[src/rtl/ahb_slave_interface.sv]
// AHB-Lite slave front end of the AHB2APB bridge: decodes the peripheral region,
// captures address/data phases and hands one transfer at a time to the APB controller.
module ahb_slave_interface #(
  parameter int unsigned TIMEOUT = 32'd16
) (
  input  logic        hclk,
  input  logic        hresetn,
  input  logic        hwrite,
  input  logic        hready_in,
  input  logic [1:0]  htrans,
  input  logic [31:0] haddr,
  input  logic [31:0] hwdata,
  output logic        hr_readyout,
  output logic [31:0] hr_data,
  output logic [1:0]  hresp,
  output logic        xfer_valid,
  output logic        xfer_write,
  output logic [31:0] xfer_addr,
  output logic [31:0] xfer_wdata,
  output logic [2:0]  xfer_sel,
  input  logic        xfer_done,
  input  logic [31:0] xfer_rdata
);

  typedef enum logic [2:0] {
    ST_IDLE  = 3'd0,
    ST_WDATA = 3'd1,
    ST_ISSUE = 3'd2,
    ST_DONE  = 3'd3,
    ST_ERR1  = 3'd4,
    ST_ERR2  = 3'd5
  } state_t;

  state_t      state_r;
  state_t      state_nxt_s;
  logic [31:0] tmo_cnt_r;
  logic        accept_s;
  logic        hit_s;
  logic        tmo_hit_s;
  logic [2:0]  dec_sel_s;

  logic        hr_readyout_r;
  logic [31:0] hr_data_r;
  logic [1:0]  hresp_r;
  logic        xfer_valid_r;
  logic        xfer_write_r;
  logic [31:0] xfer_addr_r;
  logic [31:0] xfer_wdata_r;
  logic [2:0]  xfer_sel_r;

  function automatic logic [2:0] decode_sel(input logic [5:0] region);
    case (region)
      6'b100000: decode_sel = 3'b001;
      6'b100001: decode_sel = 3'b010;
      6'b100010: decode_sel = 3'b100;
      default:   decode_sel = 3'b000;
    endcase
  endfunction

  // State register
  always_ff @(posedge hclk or negedge hresetn) begin
    if (!hresetn) begin
      state_r <= ST_IDLE;
    end else begin
      state_r <= state_nxt_s;
    end
  end

  // Accept decode and next-state logic
  always_comb begin
    state_nxt_s = state_r;
    dec_sel_s   = decode_sel(haddr[31:26]);
    hit_s       = (dec_sel_s != 3'b000);
    tmo_hit_s   = (TIMEOUT != 32'd0) && (tmo_cnt_r == (TIMEOUT - 32'd1));
    accept_s    = hready_in && hr_readyout_r &&
                  ((htrans == 2'b10) || (htrans == 2'b11)) &&
                  ((state_r == ST_IDLE) || (state_r == ST_DONE) || (state_r == ST_ERR2));
    case (state_r)
      ST_IDLE, ST_DONE, ST_ERR2: begin
        if (!accept_s) begin
          state_nxt_s = ST_IDLE;
        end else if (!hit_s) begin
          state_nxt_s = ST_ERR1;
        end else if (hwrite) begin
          state_nxt_s = ST_WDATA;
        end else begin
          state_nxt_s = ST_ISSUE;
        end
      end
      ST_WDATA: state_nxt_s = ST_ISSUE;
      ST_ISSUE: begin
        if (xfer_done) begin
          state_nxt_s = ST_DONE;
        end else if (tmo_hit_s) begin
          state_nxt_s = ST_ERR1;
        end else begin
          state_nxt_s = ST_ISSUE;
        end
      end
      ST_ERR1: state_nxt_s = ST_ERR2;
      default: state_nxt_s = ST_IDLE;
    endcase
  end

  // Registered bus outputs, transfer latches and ISSUE timeout counter
  always_ff @(posedge hclk or negedge hresetn) begin
    if (!hresetn) begin
      hr_readyout_r <= 1'b1;
      hresp_r       <= 2'b00;
      hr_data_r     <= 32'd0;
      xfer_valid_r  <= 1'b0;
      xfer_write_r  <= 1'b0;
      xfer_addr_r   <= 32'd0;
      xfer_wdata_r  <= 32'd0;
      xfer_sel_r    <= 3'b000;
      tmo_cnt_r     <= 32'd0;
    end else begin
      // Outputs are decoded from the state being entered so they line up with it
      hr_readyout_r <= (state_nxt_s == ST_IDLE) || (state_nxt_s == ST_DONE) ||
                       (state_nxt_s == ST_ERR2);
      hresp_r       <= ((state_nxt_s == ST_ERR1) || (state_nxt_s == ST_ERR2)) ? 2'b01 : 2'b00;
      xfer_valid_r  <= (state_nxt_s == ST_ISSUE);
      if ((state_r == ST_ISSUE) && (state_nxt_s == ST_ISSUE)) begin
        tmo_cnt_r <= tmo_cnt_r + 32'd1;
      end else begin
        tmo_cnt_r <= 32'd0;
      end
      if (accept_s && hit_s) begin
        xfer_addr_r  <= haddr;
        xfer_write_r <= hwrite;
        xfer_sel_r   <= dec_sel_s;
      end
      if (state_r == ST_WDATA) begin
        xfer_wdata_r <= hwdata;
      end
      if ((state_r == ST_ISSUE) && xfer_done && !xfer_write_r) begin
        hr_data_r <= xfer_rdata;
      end
    end
  end

  assign hr_readyout = hr_readyout_r;
  assign hr_data     = hr_data_r;
  assign hresp       = hresp_r;
  assign xfer_valid  = xfer_valid_r;
  assign xfer_write  = xfer_write_r;
  assign xfer_addr   = xfer_addr_r;
  assign xfer_wdata  = xfer_wdata_r;
  assign xfer_sel    = xfer_sel_r;

endmodule
[config.mk]
export PLATFORM = asap7
export DESIGN_NAME = ahb_slave_interface
export DESIGN_NICKNAME = d
export VERILOG_FILES = /design/src/rtl/ahb_slave_interface.sv
export SDC_FILE = /design/constraint.sdc
export NUM_CORES = 1
export LEC_CHECK = 0
export ABC_CLOCK_PERIOD_IN_PS = 680
export BUFFER_PORTS_ARGS = -buffer_cell BUFx4_ASAP7_75t_R
export CAP_MARGIN = 20
export CORE_AREA = 1 1 14.2 14.4
export CORNER = WC
export CTS_CLUSTER_DIAMETER = 50
export DETAILED_ROUTE_END_ITERATION = 12
export DIE_AREA = 0 0 15.2 15.4
export PLACE_DENSITY = 0.87
export SLEW_MARGIN = 20
export SYNTH_ARGS = -nofsm -noshare
export SYNTH_HDL_FRONTEND = slang
export SYNTH_SLANG_ARGS = --single-unit
[constraint.sdc]
# times in ps, capacitances in fF
create_clock -name hclk -period 680 [get_ports hclk]
set_clock_uncertainty 5 [all_clocks]
set_input_delay 34 -clock hclk [delete_from_list [all_inputs] [get_ports hclk]]
set_output_delay 34 -clock hclk [all_outputs]
set_load 1 [all_outputs]
; After elaboration in Yosys (flattened, before gate mapping)
; Index checks and enable logic that the tools add are counted.
[totals]
register_bits = 138
inputBits = 103
output_inout_bits = 104
elab_cells = 53
[classes]
addsub = 1
n_eq_ne = 15
muxes = 9
reduce_logical = 18
[op_table]
columns = operator, count
row1 = $add 32x1->32 const B, 1
row2 = $eq 32x4->1 const B, 1
row3 = $mux 32, 1
row4 = $eq 6x6->1 const B, 3
row5 = $eq 3x2->1 const B, 4
row6 = $eq 3x3->1 const B, 4
row7 = $mux 3, 4
row8 = $pmux 3 s4, 1
row9 = $pmux 3 s3, 1
row10 = $logic_and 1x1->1, 7
row11 = $logic_not 3->1, 2
row12 = $logic_or 1x1->1, 6
row13 = $eq 2x2->1 const B, 2
row14 = $eq 3x1->1 const B, 1
row15 = $reduce_bool 3->1, 1
row16 = $reduce_or 3->1, 1
row17 = $mux 2, 1
row18 = $logic_not 1->1, 1
row19 = $mux 1, 1

; Depth between registers and ports, before layout
; Gate-level depths: netlist of run 1.
[logic_depth]
ltp_word = 9
depth_mapped = 9
mapped_depth_nobuf = 6

; Least setup slack after synthesis of run 1
; No wires, ideal clock.
[synth_timing]
kind = register -> register
from = register tmo_cnt_r[1]
to = register tmo_cnt_r[30]
setup_time_ps = 33.3
arrival_ps = 537.0
required_time_ps = 641.7
path_slack_ps = 104.8
stages_incl_launch_ff = 9
path_buffers = 2
period_less_slack_ps = 575.2
path_cell_list = DFFASRHQNx1 > OR5x2 > OR3x1 > BUFx6f > OR2x2 > BUFx6f > OR5x1 > XOR2x2 > AND2x4
[synth_between]
elab_chain_len = 7
elab_cells_between_ends = 8
classes_between = 1 x add/sub / 2 x eq/ne / 4 x mux / 1 x reduce/logical
[synth_lines]
columns = element, line_no
row1 = from (decl), 36  ; logic [31:0] tmo_cnt_r;
row2 = from (signal assigned), 124  ; tmo_cnt_r <= tmo_cnt_r + 32'd1;
row3 = $eq 32x4->1, 74  ; tmo_hit_s = (TIMEOUT != 32'd0) && (tmo_cnt_r == (TIMEOUT - 32'd1));
row4 = $mux 3, 94  ; end else if (tmo_hit_s) begin
row5 = $mux 3, 92  ; if (xfer_done) begin
row6 = $pmux 3 s4, 78  ; case (state_r)
row7 = $eq 3x2->1, 123  ; if ((state_r == ST_ISSUE) && (state_nxt_s == ST_ISSUE)) begin
row8 = $logic_and 1x1->1, 123
row9 = $mux 32 *, 123
; Mark *: on every way between the ends. The rest lies on a longest branch, timed or not.
; A chain may end at the register's enable or synchronous reset.

; Worst setup path after layout of run 1
[layout_timing]
from = register tmo_cnt_r[23]
to = register tmo_cnt_r[28]
; The elaborated chain is that of the path after synthesis.

==> results of run 1 <==
[report_power, final]
part	switching [mW]	internal, mW	leakage [nW]
Sequential	0.0596	0.275	330
Combinational	0.167	0.239	1080
Clock	0.0793	0.104	97.9
[worst max-delay path: stages, from the launching register on]
cell	delay [ps]
DFFASRHQNx1	113
AND4x1	60
AND5x1	67
AND4x1	49
AND4x1	69
AOI211x1	94
BUFx2	87
AND2x2	48
[final cells by class]
| class | instances | area, µm² |
|---|---|---|
| inverter | 118 | 5.161 |
| clock inverter | 9 | 0.7727 |
| fill | 459 | 30.82 |
| sequential | 137 | 51.93 |
| tie | 138 | 6.036 |
| timing repair buffer | 479 | 41.52 |
| tap | 98 | 2.858 |
| multi-input combinational | 324 | 30.34 |
| clock buffer | 21 | 4.155 |
[through the flow]
stage	setup WS, ps	cells
floorplan	104.8	748
global placement	115.3	1029
detailed placement	110.3	1029
CTS	100.4	1272
global route	64.23	1324
finish	73.37	1324
[registers in the layout (all words and copies together) (netlist names)]
signal,cells
hr_readyout,1
xfer_valid,1
hresp,1
xfer_write,1
xfer_sel,3
tmo_cnt_r,32
state_r,2
xfer_wdata,32
xfer_addr,32
hr_data,32
[repair_timing]
item	CTS	global route
hold buffers	213	50
endpoints found under the hold margin	177	121
setup buffers	0	0
[routing by layer]
layer,track usage,vias to the layer above,share of wire
M7,0,-,0
M6,0,0,0
M5,0.05838,0,0.073
M4,0.04496,211,0.15
M3,0.2936,1162,0.53
M2,0.2578,4492,0.25
M1,-,2977,-
[placed cells by master (no fill, tap or decap), types with 2 or more instances in the layout]
cell type / netlist / routed
BUFx2: 29 / 269
BUFx4: 0 / 204
DFFASRHQNx1: 137 / 137
TIEHIx1: 1 / 137
INVx1: 118 / 118
NOR2x1: 97 / 97
AO21x1: 93 / 93
NAND2x1: 23 / 23
AND3x1: 22 / 22
BUFx10: 0 / 19
OR3x1: 14 / 14
AND4x1: 10 / 10
OR2x2: 9 / 9
AND2x2: 9 / 9
OR4x1: 8 / 8
XOR2x2: 7 / 7
OAI21x1: 6 / 6
OA21x2: 5 / 5
INVx3: 0 / 4
BUFx5: 0 / 4
OA211x2: 3 / 3
INVx4: 0 / 3
AND5x1: 2 / 2
AOI211x1: 2 / 2
XNOR2x2: 2 / 2
AOI21x1: 2 / 2
BUFx16f: 0 / 2
[kinds of logic (layout without fill, tap and decap cells)]
kind of cell,Yosys count,after routing,synth area share
AND/OR/NAND/NOR,200,200,0.2009
buffers and inverters,149,627,0.08414
flip-flops,137,137,0.5775
AO/OA/AOI/OAI,115,115,0.1205
XOR/XNOR,9,9,0.01605
other,2,138,0.0009728
[final timing paths]
| path | cells past startpoint | slack, ps | startpoint | to |
|---|---|---|---|---|
| min reg2reg | 1 | 82 | xfer_addr[27] | xfer_addr[27] |
| min | 4 | 3 | haddr[23] | xfer_addr[23] |
| min in group asynchronous | 6 | 17 | hresetn | xfer_addr[31] |
| max in group asynchronous | 8 | 438 | hresetn | xfer_wdata[1] |
| max | 7 | 73 | tmo_cnt_r[23] | tmo_cnt_r[28] |
| max reg2reg | 7 | 73 | tmo_cnt_r[23] | tmo_cnt_r[28] |
==> flow_metrics.tcl, run 1 <==
set metrics [dict create \
    status "complete, no violations" \
    diodes 0 \
    cp-end-kind "register" \
    synthesis.instances 612 \
    ys_warn_count 1 \
    design_power_total_uw 925.8 \
    worstSkewPairLatency_ps 125 \
    drc 0 \
    m4RoutedLength_um 469 \
    setup_tns_ps 0 \
    min_period_ps 606.6 \
    wirelength_um 3088 \
    grt_overflow 0 \
    synthTopCellsByArea "DFFASRHQNx1 (58%), NOR2x1 (9.4%), AO21x1 (9.0%), INVx1 (5.7%), BUFx2 (2.4%)" \
    vias 8842 \
    cts_resized 0 \
    yosys.area.top_type_share 0.5775 \
    htreeDepth 4 \
    area_growth_pct 58.77 \
    powerDensity_mw_per_mm2 6484 \
    synthMostInstantiatedCell "DFFASRHQNx1" \
    avgSynthCellArea_um2 0.1469 \
    final_nets 1318 \
    cts_tree "built" \
    dr_wl_m3_um 1628 \
    drtIter0Drc 415 \
    drv_cap 0 \
    io_buffers 204 \
    cp-start-kind "register" \
    slew_headroom 0.3738 \
    setup_viol 0 \
    numClockSinks 137 \
    critPathArrivalTime_ps 713 \
    grt_setup_unrepaired "no" \
    fmaxAchievable_ghz 1.648 \
    leakage_nw 1512 \
    clockRootBuffer "BUFx4" \
    synth_top_cell_by_area "DFFASRHQNx1" \
    wl_m2_um 764 \
    die_x_um 15.20 \
    slew_viol_final 0 \
    postPlaceCellArea_um2 118.0 \
    synth.distinct_cells 33 \
    grt_pass1_wl_um 3957 \
    vdd_drop_max_uv 2925 \
    hold_viol_final 0 \
    min_period_over_period 0.8921 \
    worst-setup-path-type "reg2reg" \
    ys_async_sr_fraction 1.000 \
    numCtsBuffers 17 \
    wl_per_cell_um 2.332 \
    cts.clk_slew.worst_paths_ps 22 \
    core_region_area_um2 173.6 \
    start_util 0.5180 \
    globalplace.congestion 0.5761 \
    yosysSeqAreaShare 0.5775 \
    critPathMaxFanout 14 \
    via_per_inst 6.678 \
    ys.flop_type "DFFASRHQNx1" \
    grt_pass1_vias 7711 \
    grt_util_all_layers 0.1340 \
    die_y_um 15.40 \
    cts_max_path_buffers 2 \
    rows 49 \
    grt_max_degree 80 \
    hold_class "in2reg" \
    synth-seq-cells 137 \
    detail-route-antenna-nets 0 \
    fin_area_um2 142.8 \
    firstDrtPassIters 4 \
    place_hpwl_um 1394 \
    layout-drive-gt1-share 0.4478 \
    io_pins 207 \
    hold_slack_ps 3.287 \
    cp.required_ps 786 \
    worstMarginPinSlew_ps 200.4 \
    synth_top_cells_by_count "DFFASRHQNx1 (137), INVx1 (118), NOR2x1 (97), AO21x1 (93), BUFx2 (29)" \
    dieArea_um2 234.1 \
    synth_area_um2 89.93 \
    fin_util 0.8225 \
]
(Power assumes the default switching activity.)
==> run 2: changes to the inputs <==
--- a/config.mk
+++ b/config.mk
@@ -5,14 +5,16 @@
 export SDC_FILE = /design/constraint.sdc
 export NUM_CORES = 1
 export LEC_CHECK = 0
+export ABC_AREA = 1
 export ABC_CLOCK_PERIOD_IN_PS = 680
 export BUFFER_PORTS_ARGS = -buffer_cell BUFx4_ASAP7_75t_R
 export CAP_MARGIN = 20
-export CORE_AREA = 1 1 14.2 14.4
+export CORE_AREA = 1 1 14.6 14.8
 export CORNER = WC
 export CTS_CLUSTER_DIAMETER = 50
 export DETAILED_ROUTE_END_ITERATION = 12
-export DIE_AREA = 0 0 15.2 15.4
+export DIE_AREA = 0 0 15.6 15.8
+export GPL_ROUTABILITY_DRIVEN = 0
 export PLACE_DENSITY = 0.87
 export SLEW_MARGIN = 20
 export SYNTH_ARGS = -nofsm -noshare
==> run 2 against run 1 <==
Worst setup slack improved by 41 ps. Critical path depth rose by 2. Non-clock buffer count shrank 20. Via count rose by 0.70%. Utilization is 0.92 points lower. Cell count grew 3.9%. Combinational power shrank 7.4%. Hold slack improved by 3.3 ps. Die area up 5.3%. Cell area grew 4.2%. Flip-flop and latch count stayed put.
==> flow_metrics.tcl, run 2 <==
set metrics [dict create \
    max_stage_delay_ps 130 \
    grt_util_all_layers 0.1384 \
    ys.flop_type "DFFASRHQNx1" \
    timing.rr.start "hresp[0]" \
    grt_pass1_wl_um 4309 \
    setup_ws_ps 114.0 \
    grt_pass1_vias 8278 \
    firstDrtPassIters 4 \
    detail-route-antenna-nets 0 \
    ys_warn_count 1 \
    swShare 0.3406 \
    internal_power_uw 537.8 \
    vdd_drop_max_uv 2465 \
    layout-drive-gt1-share 0.4612 \
    die_x_um 15.60 \
    hold_viol_final 0 \
    ys_async_sr_fraction 1.000 \
    cp_cell_sequence "NAND3x2, NAND2x2, NOR2x2, NAND2x2, BUFx2, OR5x1, BUFx2, OAI21x1, BUFx2" \
    post-place-cells 1101 \
    critPathMaxFanout 32 \
    cts_max_path_buffers 2 \
    area_growth_pct 51.78 \
    setup_tns_ps 0 \
    core_region_area_um2 183.0 \
    io_pins 207 \
    worstHoldStart "xfer_rdata[0]" \
    drv_cap 0 \
    setup_viol 0 \
    fillCellCount 564 \
    cp-start-kind "register" \
    seqPwrFrac 0.329 \
    die_y_um 15.80 \
    grt_overflow 0 \
    synth_compound_area_frac 0.1109 \
    rrSetupSlack_ps 114 \
    slew_headroom 0.3582 \
    cts_tree "built" \
    hold_slack_ps 6.561 \
    vias 8904 \
    final_nets 1366 \
    layout_common_cells "BUFx2 (252), BUFx4 (204), INVx1 (143)" \
    grt_max_degree 82 \
    worstSkewPairLatency_ps 124 \
    leakage_nw 1629 \
    rr_endpoint "xfer_sel[0]" \
    numClockSinks 137 \
    rows 50 \
    gr-usage-m3 0.3085 \
    clockRootBuffer "BUFx4" \
    fin_cells 1375 \
    top_usage_layer "M3" \
    cp_num_buf_inv 3 \
    grt_setup_unrepaired "no" \
    slowest_stage "DFFASRHQNx1" \
    diodes 0 \
    hold_depth 4 \
    worstMarginPinSlew_ps 205.4 \
    io_buffers 204 \
    via_per_inst 6.476 \
    cp.required_ps 765 \
    wl_per_cell_um 2.189 \
    fmaxAchievable_ghz 1.767 \
    post-cts-setup-buffers 0 \
    numCtsBuffers 17 \
    use_m4 0.04071 \
    synthMostInstantiatedCell "INVx1" \
    yosysSeqAreaShare 0.5297 \
    synth-simple-area-share 0.2454 \
    reg2reg_depth 9 \
    wirelength_um 3010 \
    place_hpwl_um 1507 \
    cts.clk_slew.worst_paths_ps 24 \
    cp-end-kind "register" \
    synth_top_cell_by_area "DFFASRHQNx1" \
    p_comb_frac 0.461 \
    critPathArrivalTime_ps 651 \
    yosys.area.top_type_share 0.5297 \
    synth_area_um2 98.04 \
    synth-seq-cells 137 \
    fin_area_um2 148.8 \
    drtIter0Drc 275 \
    critPathTopFamily "simple AND/OR/NAND/NOR gates" \
    synth_top_cells_by_count "INVx1 (143), DFFASRHQNx1 (137), AO21x1 (101), NOR2x1 (57), AND2x2 (51)" \
    hold_class "in2reg" \
    start_util 0.5358 \
    min_period_ps 566.0 \
    synthesis.instances 678 \
    status "complete, no violations" \
    synth.distinct_cells 32 \
    powerDensity_mw_per_mm2 5497 \
    htreeDepth 4 \
    avgSynthCellArea_um2 0.1446 \
    min_period_over_period 0.8324 \
    dp_slack_ps 164.1 \
    synthTopCellsByArea "DFFASRHQNx1 (53%), AO21x1 (9.0%), INVx1 (6.4%), NOR2x1 (5.1%), AND2x2 (4.6%)" \
    power.clock.fraction 0.209 \
    critPathMostFrequentCell "BUFx2" \
    worst-setup-path-type "reg2reg" \
    synth_fa_ha_area_frac 0.001338 \
    slew_viol_final 0 \
    whs_endpoint "hr_data[0]" \
    dieArea_um2 246.5 \
    yosys.area_share.xor_xnor 0.01963 \
    postPlaceCellArea_um2 126.1 \
    drc 0 \
    synth_comb_area_leader "simple AND/OR/NAND/NOR gates" \
    gr-usage-m2 0.2850 \
    p_sw_uw 278.6 \
    final_common_cell "BUFx2" \
]
[run 2: final cells by class]
class / count / area [µm²] / area share
clock buffers: 18 / 3.441 / 0.02312
clock inverters: 13 / 1.400 / 0.009406
inverters: 146 / 6.459 / 0.04341
multi-input cells: 364 / 36.99 / 0.2486
flip-flops and latches: 137 / 51.93 / 0.3490
well taps: 100 / 2.916 / 0.01960
tie cells: 138 / 6.036 / 0.04056
repair buffers: 459 / 39.63 / 0.2663
[run 2: timing repair]
action	in CTS	in global routing
hold buffers	228	15
endpoints found under the hold margin	181	16
setup endpoints to repair	0	0
[run 2: worst max-delay path by stage]
stage	start	endpoint	slack, ps	depth (start not counted)
floorplan	hresp[0]	tmo_cnt_r[21]	207	10
global placement	hresp[0]	tmo_cnt_r[19]	169	9
global route	hresp[0]	xfer_sel[0]	104	9
CTS	hresp[0]	xfer_sel[0]	133	9
finish	hresp[0]	xfer_sel[0]	114	9
detailed placement	hresp[0]	tmo_cnt_r[22]	164	9
[run 2: cells by family after synthesis]
| family | count (synthesis) |
|---|---|
| AO/OA/AOI/OAI | 118 |
| XOR/XNOR | 12 |
| adder cells (fa/ha/maj) | 1 |
| buffers and inverters | 175 |
| flip-flops | 137 |
| other | 2 |
| AND/OR/NAND/NOR | 233 |
[run 2: worst reg2reg max path, stage delays in order, from the launching register on]
cell and delay [ps]:
DFFASRHQNx1 130, NAND3x2 58, NAND2x2 27, NOR2x2 25
NAND2x2 31, BUFx2 92, OR5x1 87, BUFx2 36
OAI21x1 13, BUFx2 32
[run 2: power by group through the flow]
stage | registers [mW] | logic (mW) | clock network [mW]
after floorplan | 0.264 | 0.185 | 0
after global placement | 0.266 | 0.307 | 0
after detailed placement | 0.267 | 0.310 | 0
after CTS | 0.264 | 0.356 | 0.170
after global routing | 0.271 | 0.389 | 0.177
final | 0.269 | 0.377 | 0.171
[run 2: routing by layer]
metal / wire length (µm) / vias up
M1: - / 3120
M2: 867 / 4701
M3: 1581 / 930
M4: 411 / 153
M5: 149 / 0
M6: 0 / 0
M7: 0 / -
[run 2: per-stage QoR]
stage	total power, mW	util
6_report	0.8180	0.8132
5_1_grt	0.8378	0.8132
4_1_cts	0.7894	0.8073
3_5_place_dp	0.5773	0.6894
3_3_place_gp	0.5726	0.6894
2_1_floorplan	0.4487	-
==> run 3: changes to the inputs <==
--- a/config.mk
+++ b/config.mk
@@ -6,16 +6,16 @@
 export NUM_CORES = 1
 export LEC_CHECK = 0
 export ABC_AREA = 1
-export ABC_CLOCK_PERIOD_IN_PS = 680
+export ABC_CLOCK_PERIOD_IN_PS = 490
 export BUFFER_PORTS_ARGS = -buffer_cell BUFx4_ASAP7_75t_R
 export CAP_MARGIN = 20
-export CORE_AREA = 1 1 14.6 14.8
+export CORE_AREA = 1 1 15.3 15.5
 export CORNER = WC
 export CTS_CLUSTER_DIAMETER = 50
 export DETAILED_ROUTE_END_ITERATION = 12
-export DIE_AREA = 0 0 15.6 15.8
+export DIE_AREA = 0 0 16.3 16.5
 export GPL_ROUTABILITY_DRIVEN = 0
-export PLACE_DENSITY = 0.87
+export PLACE_DENSITY = 0.84
 export SLEW_MARGIN = 20
 export SYNTH_ARGS = -nofsm -noshare
 export SYNTH_HDL_FRONTEND = slang
==> constraint.sdc (replaced) <==
# times in ps, capacitances in fF
create_clock -name hclk -period 490 [get_ports hclk]
set_clock_uncertainty 5 [all_clocks]
set_input_delay 24.5 -clock hclk [delete_from_list [all_inputs] [get_ports hclk]]
set_output_delay 24.5 -clock hclk [all_outputs]
set_load 1 [all_outputs]
==> run 3 against run 2 <==
Wire length is 10% higher. Critical path depth grew 1. Global-route usage fell by 0.42 points. The run now ends with setup timing unresolved. Sequential share of layout area fell by 1.0 points. Total power is 49% higher. Clock-buffer cell count increased by 1. Hold slack lost 0.41 ps. Highest routed layer unchanged. Largest power group unchanged.
==> flow_metrics.tcl, run 3 (same netlist as run 2, synthesis figures left out) <==
set metrics [dict create \
    status "complete, but fails checks" \
    violations "setup timing" \
    cts_max_path_buffers 2 \
    final_nets 1400 \
    reg2reg_depth 10 \
    p_sw_uw 423.0 \
    max_stage_delay_ps 116 \
    power.clock.fraction 0.221 \
    grt_overflow 0 \
    fin_cells 1416 \
    critPathTopFamily "simple AND/OR/NAND/NOR gates" \
    grt_util_all_layers 0.1342 \
    worstMarginPinSlew_ps 183.8 \
    design_power_total_mw 1.219 \
    timing.rr.start "state_r[0]" \
    layout_common_cells "BUFx2 (277), BUFx4 (204), INVx1 (143)" \
    io_buffers 204 \
    cts_tree "built" \
    grt_pass1_wl_um 4556 \
    hold_class "in2reg" \
    worstSkewPairLatency_ps 126 \
    clockRootBuffer "BUFx4" \
    layout-drive-gt1-share 0.4756 \
    area_growth_pct 56.37 \
    detail-route-antenna-nets 0 \
    grt_max_degree 58 \
    wirelength_um 3319 \
    swShare 0.3469 \
    firstDrtPassIters 4 \
    fin_util 0.7514 \
    dp_slack_ps -0.3083 \
    place_hpwl_um 1576 \
    slew_headroom 0.4257 \
    core_region_area_um2 204.0 \
    cp.required_ps 575 \
    drc 0 \
    rows 53 \
    cp-start-kind "register" \
    dieArea_um2 269.0 \
    via_per_inst 6.626 \
    diodes 0 \
    drv_cap 0 \
    min_period_over_period 1.033 \
    leakage_nw 1709 \
    numCtsBuffers 17 \
    fin_area_um2 153.3 \
    cp_num_buf_inv 3 \
    setup_ws_ps -16.06 \
    hold_depth 5 \
    hold_slack_ps 6.146 \
    worstHoldStart "haddr[5]" \
    io_pins 207 \
    vias 9383 \
    start_util 0.4806 \
    cp_cell_sequence "INVx2, NAND3x2, NAND2x2, NOR2x2, NAND2x2, INVx2, AOI21x1, AOI21x1, BUFx3, AND4x2" \
    setup_viol 22 \
    critPathArrivalTime_ps 591 \
    wl_per_cell_um 2.344 \
    slew_viol_final 0 \
    die_y_um 16.50 \
    internal_power_uw 794.7 \
    slowest_stage "DFFASRHQNx1" \
    fillCellCount 635 \
    final_common_cell "BUFx2" \
    rrSetupSlack_ps -16 \
    vdd_drop_max_uv 3827 \
    rr_endpoint "tmo_cnt_r[5]" \
    seqPwrFrac 0.305 \
    die_x_um 16.30 \
    htreeDepth 4 \
    numClockSinks 137 \
    powerDensity_mw_per_mm2 7955 \
    drtIter0Drc 222 \
    grt_pass1_vias 8429 \
    setup_tns_ps -180.0 \
    min_period_ps 506.1 \
    postPlaceCellArea_um2 127.1 \
    fmaxAchievable_ghz 1.976 \
    p_comb_frac 0.473 \
    hold_viol_final 0 \
    worst-setup-path-type "reg2reg" \
    critPathMaxFanout 10 \
    cts.clk_slew.worst_paths_ps 25 \
    post-place-cells 1115 \
    cp-end-kind "register" \
    whs_endpoint "xfer_addr[5]" \
    grt_setup_unrepaired "yes" \
]
-- run 3: cell count changes in the layout (fill, tap and decap cells not counted), moves of 3 or more --
cell	previous run	this run
BUFx6f	1	5
BUFx3	2	5
INVx3	4	1
CKINVDCx6p67	0	3
BUFx2	252	277
-- run 3: what timing repair did --
item                                    4_1_cts  5_1_grt
endpoints found under the setup margin        6       35
hold endpoints to repair                    155       18
pin swaps                                     0        2
hold buffers                                231       31
setup buffers                                 2        5
-- run 3: final cells by class --
| cell class | instances | area (µm²) | share of cell area |
|---|---|---|---|
| sequential | 137 | 51.93 | 0.3388 |
| clock inverter | 13 | 2.377 | 0.01550 |
| timing repair buffer | 493 | 42.63 | 0.2781 |
| inverter | 146 | 6.459 | 0.04213 |
| multi-input combinational | 364 | 36.99 | 0.2413 |
| tap | 106 | 3.091 | 0.02016 |
| clock buffer | 19 | 3.776 | 0.02463 |
| tie | 138 | 6.036 | 0.03938 |
-- run 3: worst max path at each step --
stage / start / to / slack, ps / cells after the start
after detailed placement: tmo_cnt_r[0] / tmo_cnt_r[5] / -0.3 / 8
after floorplan: hresp[0] / tmo_cnt_r[21] / 17 / 10
after global routing: state_r[0] / tmo_cnt_r[19] / -24 / 10
after CTS: hresp[0] / tmo_cnt_r[12] / 0.8 / 9
final: state_r[0] / tmo_cnt_r[5] / -16 / 10
after global placement: tmo_cnt_r[0] / tmo_cnt_r[14] / 10 / 8
-- run 3: tightest hold or removal path: stages --
cell	delay, ps
BUFx2	23
BUFx4	37
BUFx2	28
AND3x1	22
AO21x1	25
-- run 3: metal layers --
metal	track usage	wire, µm	up-vias
M7	0	0	-
M6	0	0	0
M5	0.04092	186	0
M4	0.03913	507	180
M3	0.2950	1743	1106
M2	0.2797	882	4908
M1	-	-	3189
-- run 3: power groups by stage --
stage | clock (mW) | sequential [mW] | combinational, mW
after floorplan | 0 | 0.366 | 0.256
after global placement | 0 | 0.368 | 0.429
after detailed placement | 0 | 0.370 | 0.434
after CTS | 0.265 | 0.365 | 0.528
after global routing | 0.278 | 0.374 | 0.593
final | 0.270 | 0.372 | 0.577
